--- src/rtl/hazard_stall_ctrl.sv ---
// Load-use and MULT/DIV interlock for the ID stage, with a stall-cycle counter.
// Ports: clk, reset; ID/EXE hazard inputs; exc_flush; stall, md status, stall_count outputs.
module hazard_stall_ctrl #(
  parameter int MD_LATENCY = 32,
  parameter int CNT_W      = 6
) (
  input  logic        clk,
  input  logic        reset,
  input  logic [4:0]  id_rs_addr,
  input  logic [4:0]  id_rt_addr,
  input  logic        id_use_rs,
  input  logic        id_use_rt,
  input  logic        id_use_hilo,
  input  logic        id_md_start,
  input  logic        exe_is_wb,
  input  logic [4:0]  exe_rd,
  input  logic [1:0]  exe_wdata_sel,
  input  logic        exc_flush,
  output logic        pc_stall,
  output logic        if_id_stall,
  output logic        id_exe_bubble,
  output logic        md_busy,
  output logic        md_done,
  output logic [31:0] stall_count
);

  localparam logic [0:0] RUN     = 1'b0;
  localparam logic [0:0] MD_BUSY = 1'b1;

  localparam logic [CNT_W-1:0] LAT_M1 = CNT_W'(MD_LATENCY - 1);

  logic [0:0]       state;
  logic [CNT_W-1:0] cnt;
  logic             load_haz;
  logic             md_haz;
  logic             stall;
  logic             rs_hit;
  logic             rt_hit;

  assign rs_hit = id_use_rs && (id_rs_addr == exe_rd);
  assign rt_hit = id_use_rt && (id_rt_addr == exe_rd);

  // A load in EXE has no data until MEM; $0 never carries a real value.
  assign load_haz = exe_is_wb && (exe_wdata_sel == 2'b00) &&
                    (exe_rd != 5'd0) && (rs_hit || rt_hit);

  assign md_haz = (state == MD_BUSY) && (id_use_hilo || id_md_start);

  assign stall = !reset && !exc_flush && (load_haz || md_haz);

  assign pc_stall      = stall;
  assign if_id_stall   = stall;
  assign id_exe_bubble = stall;
  assign md_busy       = (state == MD_BUSY);

  // cnt counts MD_LATENCY-1 down to 0 so busy spans exactly MD_LATENCY cycles.
  always_ff @(posedge clk) begin
    if (reset) begin
      state       <= RUN;
      cnt         <= '0;
      md_done     <= 1'b0;
      stall_count <= '0;
    end else begin
      md_done <= 1'b0;
      if (stall) begin
        stall_count <= stall_count + 32'd1;
      end
      if (exc_flush) begin
        state <= RUN;
        cnt   <= '0;
      end else begin
        unique case (1'b1)
          (state == RUN): begin
            if (id_md_start && !stall) begin
              state <= MD_BUSY;
              cnt   <= LAT_M1;
            end
          end
          (state == MD_BUSY): begin
            if (cnt == '0) begin
              state   <= RUN;
              md_done <= 1'b1;
            end else begin
              cnt <= cnt - 1'b1;
            end
          end
          default: state <= RUN;
        endcase
      end
    end
  end

endmodule

--- config.mk ---
export PLATFORM = ihp-sg13g2
export DESIGN_NAME = hazard_stall_ctrl
export DESIGN_NICKNAME = d
export VERILOG_FILES = /design/src/rtl/hazard_stall_ctrl.sv
export SDC_FILE = /design/constraint.sdc
export NUM_CORES = 1
export LEC_CHECK = 0
export ABC_AREA = 0
export BUFFER_PORTS_ARGS = -buffer_cell sg13g2_buf_2
export CAP_MARGIN = 20
export CORE_ASPECT_RATIO = 2
export CORE_MARGIN = 25
export CORE_UTILIZATION = 45
export DETAILED_ROUTE_END_ITERATION = 16
export PLACE_DENSITY = 0.77
export SLEW_MARGIN = 20
export SYNTH_ARGS = -nofsm -noshare
export SYNTH_HDL_FRONTEND = slang
export SYNTH_SLANG_ARGS = --single-unit
--- constraint.sdc ---
create_clock -name clk -period 1.85 [get_ports clk]
set_clock_uncertainty 0.2 [all_clocks]
set_input_delay 0.37 -clock clk [delete_from_list [all_inputs] [get_ports clk]]
set_output_delay 0.37 -clock clk [all_outputs]
set_load 0.03 [all_outputs]
# Yosys cells after proc, flatten, opt, wreduce, memory -nomap -nowiden
# Cells that the tools add are included.
[totals] regBits=40 input_bits=25
[op_classes] addsub=2 n_bitwise=1 n_mux=7 reduce_logical=21 n_eq_ne=4
[ops] cell="32-bit by 1-bit adder with 32-bit output (second input constant)" count=1
[ops] cell="6-bit two-way mux" count=2
[ops] cell="6-bit one-hot mux with 2 select lines" count=1
[ops] cell="5-bit equality test" count=2
[ops] cell="1-bit logical AND" count=9
[ops] cell="6-bit zero test" count=1
[ops] cell="6-bit by 1-bit subtractor with 6-bit output (second input constant)" count=1
[ops] cell="5-bit nonzero test" count=1
[ops] cell="1-bit zero test" count=3
[ops] cell="1-bit logical OR" count=3
[ops] cell="1-bit two-way mux" count=3
[ops] cell="3-bit OR reduction" count=1
[ops] cell="2-bit zero test" count=1
[ops] cell="2-bit by 1-bit != test with 1-bit output (second input constant)" count=1
[ops] cell="2-bit != test (second input constant)" count=1
[ops] cell="1-bit one-hot mux with 2 select lines" count=1
[ops] cell="2-bit AND reduction" count=1
[ops] cell="2-bit OR reduction" count=1
[ops] cell="1-bit inverter" count=1

# Depth between registers and ports, before layout
# Gate-level depths: netlist (run 1).
[logic_depth] word_depth=10 mapped_depth=9 mapped_depth_nobuf=6

# Worst setup path after synthesis (run 1)
# OpenSTA, ideal clock, no wires.
[synth_timing] path_type="input to output" startpoint="input exe_rd[0]" endpoint="output if_id_stall" stages=5 path_slack_ns=-0.093 n_path_buf=1 required_time_ns=1.280 arrival_time_ns=1.373 cell_sequence="xor2_1 nor4_1 a22oi_1 o21ai_1 buf_1"
[synth_via] elab_chain_len=6 word_cells_on_any_way=10
[synth_lines] item="start: declaration" line_no="16" source="input logic [4:0] exe_rd,"
[synth_lines] item="5-bit equality test (on tied branches)" line_no="40, 41"
[synth_lines] item="1-bit logical AND (on tied branches)" line_no="40, 41"
[synth_lines] item="1-bit logical OR" line_no="45" source="(exe_rd != 5'd0) && (rs_hit || rt_hit);"
[synth_lines] item="1-bit logical AND *" line_no="45"
[synth_lines] item="1-bit logical OR *" line_no="49" source="assign stall = !reset && !exc_flush && (load_haz || md_haz);"
[synth_lines] item="1-bit logical AND *" line_no="49"
[synth_lines] item="end: declaration" line_no="20" source="output logic if_id_stall,"
# Mark *: on every way between the ends. The rest lies on a longest branch, timed or not.

# Final worst setup path (run 1)
[layout_timing] startpoint="input exe_rd[4]" endpoint="output pc_stall"
[layout_via] elab_chain_len=6 word_cells_on_any_way=10
[layout_lines] item="5-bit equality test (on tied branches)" line_no="40, 41"
[layout_lines] item="1-bit logical AND (on tied branches)" line_no="40, 41"
[layout_lines] item="1-bit logical OR" line_no="45"
[layout_lines] item="1-bit logical AND *" line_no="45"
[layout_lines] item="1-bit logical OR *" line_no="49"
[layout_lines] item="1-bit logical AND *" line_no="49"
[layout_lines] item="end: declaration" line_no="19" source="output logic pc_stall,"
# Marked as above.

==> impl_metrics.json, run 1 <==
{
  "initial_utilization": 0.461,
  "io_buffers": 61,
  "whs_ps": 126,
  "clk_latency_ps": 230,
  "cap_violations": 0,
  "grt_pass1_vias": 2023,
  "clk_path_buf_depth": 2,
  "n_tap_cell": 0,
  "end_kind": "primary output",
  "finalPower_mw": 1.64,
  "cts_tree": "done",
  "cp_common_cell": "buf_2",
  "drc": 0,
  "startpoint_type": "input pin",
  "synth_ff_type": "dfrbpq_1",
  "nets": 419,
  "cts_max_level": 3,
  "vias": 2122,
  "maxSlewHeadroom": 0.879,
  "coreArea_um2": 9280,
  "yosys-top-cells-area": "dfrbpq_1, mux2_1, nand3_1",
  "hold_path_class": "reg -> reg",
  "grt.total_usage": 0.0572,
  "n_fill_cell": 535,
  "gp_congestion": 0.522,
  "p_per_area_nw_per_um2": 302,
  "metal4_length_um": 190,
  "critical_path_required_ps": 1280,
  "cpPeakStageDelay_ps": 150,
  "hold_viol": 0,
  "rows": 36,
  "worst_slew_pin_slew_ps": 304,
  "ys_ff_latch": 40,
  "ys_warn_count": 1,
  "dpl.hpwl_um": 7360,
  "max_freq_mhz": 565,
  "fin_crit_sh": 0.957,
  "cts_hold_buf": 0,
  "placed_area_um2": 5230,
  "grt_first_pass_wirelength_um": 13800,
  "slowest_stage": "nor4_2",
  "drtAntennaViolNets": 0,
  "overflow": 0,
  "ys_types": 29,
  "drv_fanout": 0,
  "root_buffer": "buf_4",
  "yosysSeqAreaShare": 0.458,
  "metal3_length_um": 2890,
  "crit_chain": "buf_2 > xor2_1 > nor4_2 > a22oi_1 > o21ai_1 > buf_2 > buf_2",
  "synth_top_area_share": 0.458,
  "first_iter_violations": 179,
  "criticalPathCategory": "in -> out",
  "synth_area_um2": 4280,
  "dieWidth_um": 119,
  "leakagePower_nw": 261,
  "antenna_found_initial": 0,
  "maxSlewViolCount": 0,
  "cts-buffers-inserted": 9,
  "grt_max_degree": 9,
  "fin_crit_ps": 1770,
  "setup_slack_ps": 80.4,
  "avgViaCountPerCell": 5.41,
  "syn2layout_area_growth_pct": 26.7,
  "cp.arrival_ps": 1200,
  "die_area_um2": 22300,
  "design_area_um2": 5420,
  "avgRoutedWirePerCell_um": 22.9,
  "place_ws_ps": -33.7,
  "synth_area_leader_cell": "dfrbpq_1",
  "crit_fanout": 4,
  "outcome": "finished, final reports clean",
  "fin_setup_tns_ps": 0,
  "io_pins": 62,
  "cts_sinks": 40,
  "netlist_instances": 268,
  "path_clk_slew_ps": 40,
  "routed_wl_um": 8960,
  "die_h_um": 188,
  "finalSetupViolCount": 0,
  "metal2Wirelength_um": 5880,
  "peakVddDrop_v": 0.00323,
  "diodes": 0,
  "drive_gt1_frac": 0.214,
  "syn_area_per_cell_um2": 16.0,
  "firstDrtPassIters": 4
}
==> placed cells by master (no fill, tap or decap), types with 3 or more instances in the layout <==
cell,instances
or2_1,3
tiehi,40
nor2_1,22
nand3_1,30
inv_1,19
dfrbpq_1,40
a21oi_1,24
buf_8,4
o21ai_1,4
and4_1,5
buf_4,10
xor2_1,8
buf_1,22
and2_1,13
nand2_1,6
nor4_2,4
mux2_1,15
and3_1,4
nand2b_1,3
buf_2,63
nand4_1,9
a21o_1,16
xnor2_1,4
nor2b_1,15
==> stage by stage <==
| stage | util | std cells |
|---|---|---|
| 2_1_floorplan | - | 307 |
| 3_3_place_gp | 0.564 | 379 |
| 3_5_place_dp | 0.564 | 379 |
| 4_1_cts | 0.578 | 388 |
| 5_1_grt | 0.584 | 392 |
| 6_report | 0.584 | 392 |
==> per-layer routing <==
| layer | global-route usage | up-vias | share of wire |
|---|---|---|---|
| Metal5 | 0 | - | 0.0013 |
| Metal4 | 0 | 2 | 0.021 |
| Metal3 | 0.0642 | 39 | 0.32 |
| Metal2 | 0.178 | 912 | 0.66 |
| Metal1 | - | 1169 | - |
==> worst paths after layout <==
kind / slack [ps] / from / cells past startpoint / endpoint
min: 130 / cnt[5]$_SDFFE_PP0P_ / 1 / cnt[5]$_SDFFE_PP0P_
min reg2reg: 130 / cnt[5]$_SDFFE_PP0P_ / 1 / cnt[5]$_SDFFE_PP0P_
max: 80 / exe_rd[4] / 7 / pc_stall
max reg2reg: 180 / stall_count[2]$_SDFFE_PP0P_ / 8 / stall_count[24]$_SDFFE_PP0P_
==> cell usage after synthesis (all sizes together), types with 8 or more instances <==
| cell | instances |
|---|---|
| a21o | 16 |
| a21oi | 24 |
| and2 | 13 |
| buf | 14 |
| dfrbpq | 40 |
| inv | 19 |
| mux2 | 15 |
| nand3 | 30 |
| nand4 | 9 |
| nor2 | 24 |
| nor2b | 15 |
| xor2 | 8 |
==> area by class of cell <==
cell class              instances  area [um^2]  share of cell area
clock buffers                   9          131              0.0241
inverters                      19          103              0.0191
multi-input cells             194         2100               0.387
flip-flops and latches         40         1960               0.362
tie cells                      40          290              0.0536
repair buffers                 90          840               0.155
==> timing repair <==
item | CTS | global route
setup endpoints to repair | 0 | 6
setup buffers | 0 | 4
hold endpoints to repair | 0 | 0
resized for setup | 0 | 2
==> critical path, delay by kind of cell <==
family	cells	cell delay, ps
buf+inv	3	300
xor+xnor	1	120
compound gates	2	250
simple gates	1	150
==> kinds of logic (layout without fill, tap and decap cells) <==
logic type	after synthesis	in the layout	synth area share
and+or+nand+nor	121	121	0.269
AOI/OAI and AO/OA	46	46	0.112
DFF	40	40	0.458
buffers and inverters	33	118	0.0552
muxes	15	15	0.0636
xor gates and xnor gates	12	12	0.0407
other	1	40	0.00170
==> power by group <==
group	switching, mW	internal [mW]
clock	0.189	0.178
combinational	0.0536	0.0377
sequential	0.00439	1.18
total	0.247	1.39
==> flip-flops by register name, summed over array words and instances (netlist names) <==
signal / flops
md_busy: 1
md_done: 1
cnt: 6
stall_count: 32
(Power assumes the default switching activity.)
==> run 2: changes to the inputs <==
- MAX_ROUTING_LAYER: not set -> Metal4
==> run 2 against run 1 <==
- cell area is the same
- routed wire length is 0.40% lower
- fmax is 0.21% lower
- worst hold slack got worse by 1.5 ps
- clock-buffer cell count unchanged
- critical path type unchanged
- critical endpoint is now if_id_stall
==> impl_metrics.json, run 2 (synthesized netlist as in run 1, its figures left out) <==
{
  "maxSlewHeadroom": 0.882,
  "io_buffers": 61,
  "final_cell_mix": "buf_2, dfrbpq_1, tiehi",
  "setup_slack_ps": 76.6,
  "finalSetupViolCount": 0,
  "nets": 419,
  "outcome": "finished, final reports clean",
  "drive_gt1_frac": 0.214,
  "final_common_cell": "buf_2",
  "end_kind": "primary output",
  "top_register": "stall_count",
  "diodes": 0,
  "leakagePower_nw": 261,
  "slowest_stage": "nor4_2",
  "max_freq_mhz": 564,
  "startpoint_type": "input pin",
  "place_ws_ps": -33.7,
  "coreArea_um2": 9280,
  "cpPeakStageDelay_ps": 150,
  "drtAntennaViolNets": 0,
  "initial_utilization": 0.461,
  "drv_fanout": 0,
  "clk_path_buf_depth": 2,
  "vias": 2115,
  "cts_tree": "done",
  "gp_congestion": 0.648,
  "path_clk_slew_ps": 40,
  "cp_common_cell": "buf_2",
  "grt.total_usage": 0.0792,
  "hold_path_class": "reg -> reg",
  "crit_family": "buffers and inverters",
  "cts_sinks": 40,
  "root_buffer": "buf_4",
  "fin_crit_ps": 1770,
  "fin_crit_sh": 0.959,
  "cts_max_level": 3,
  "routed_wl_um": 8930,
  "cp.buffers_inverters": 3,
  "reg2reg_slack_ps": 180,
  "grt_max_degree": 9,
  "first_iter_violations": 188,
  "cts_hold_buf": 0,
  "die_h_um": 188,
  "cp.arrival_ps": 1200,
  "crit_fanout": 4,
  "dpl.hpwl_um": 7360,
  "reg_top3": "stall_count (32), cnt (6)",
  "worst_slew_pin_slew_ps": 295,
  "overflow": 0,
  "rows": 36,
  "cts-buffers-inserted": 9,
  "avgViaCountPerCell": 5.40,
  "cap_violations": 0,
  "criticalPathCategory": "in -> out",
  "syn2layout_area_growth_pct": 26.7,
  "drc": 0,
  "finalPower_mw": 1.64,
  "antenna_found_initial": 0,
  "avgRoutedWirePerCell_um": 22.8,
  "grt_first_pass_wirelength_um": 13800,
  "hold_viol": 0,
  "p_per_area_nw_per_um2": 303,
  "grt_pass1_vias": 2043,
  "peakVddDrop_v": 0.00322,
  "largest_reg_flops": 32,
  "n_tap_cell": 0,
  "die_area_um2": 22300,
  "firstDrtPassIters": 4,
  "dieWidth_um": 119,
  "critical_path_required_ps": 1280,
  "crit_chain": "buf_2 > xor2_1 > nor4_2 > a22oi_1 > o21ai_1 > buf_2 > buf_2",
  "io_pins": 62,
  "clk_latency_ps": 230,
  "maxSlewViolCount": 0
}
## run 2: cell counts in the layout (fill, tap and decap cells not counted)
No cell type changed its count.
## run 2: worst paths after layout
path | to | from | cells after the start
worst max-delay path | if_id_stall | exe_rd[4] | 7
worst min-delay path | cnt[5]$_SDFFE_PP0P_ | cnt[5]$_SDFFE_PP0P_ | 1
worst max register to register | stall_count[24]$_SDFFE_PP0P_ | stall_count[2]$_SDFFE_PP0P_ | 8
worst min register to register | cnt[5]$_SDFFE_PP0P_ | cnt[5]$_SDFFE_PP0P_ | 1
## run 2: worst register-to-register path, delay by kind of cell, from the launching register on
kind	cells	stage delay, ps
and+or+nand+nor	5	820
buffers and inverters	2	200
DFF	1	250
AOI/OAI and AO/OA	1	80
## run 2: stage by stage
stage          area [um^2]  hold WS [ps]  setup TNS (ps)  std cells  utilization
4_1_cts               5360           125               0        388        0.578
5_1_grt               5420           148           -12.6        392        0.584
3_3_place_gp          5230           106               0        379        0.564
3_5_place_dp          5230           114           -37.6        379        0.564
6_report              5420           125               0        392        0.584
2_1_floorplan         4560          73.7            -176        307            -
## run 2: power by group
part           switching, mW  internal, mW
combinational         0.0535        0.0377
clock                  0.190         0.178
sequential           0.00439          1.18
total                  0.248          1.39
## run 2: routing by layer
| metal | routed length (um) | GRT usage |
|---|---|---|
| Metal2 | 5920 | 0.180 |
| Metal4 | 134 | 0 |
| Metal5 | 0 | - |
| Metal3 | 2880 | 0.0626 |
## run 2: area by class of cell
cell class	count	area, um^2
Sequential cell	40	1960
Inverter	19	103
Fill cell	535	3860
Timing Repair Buffer	90	840
Multi-Input combinational cell	194	2100
Tie cell	40	290
Clock buffer	9	131
## run 2: timing repair
item | 4_1_cts | 5_1_grt
resized for setup | 0 | 2
setup buffers | 0 | 4
endpoints found under the hold margin | 0 | 0
endpoints found under the setup margin | 0 | 6
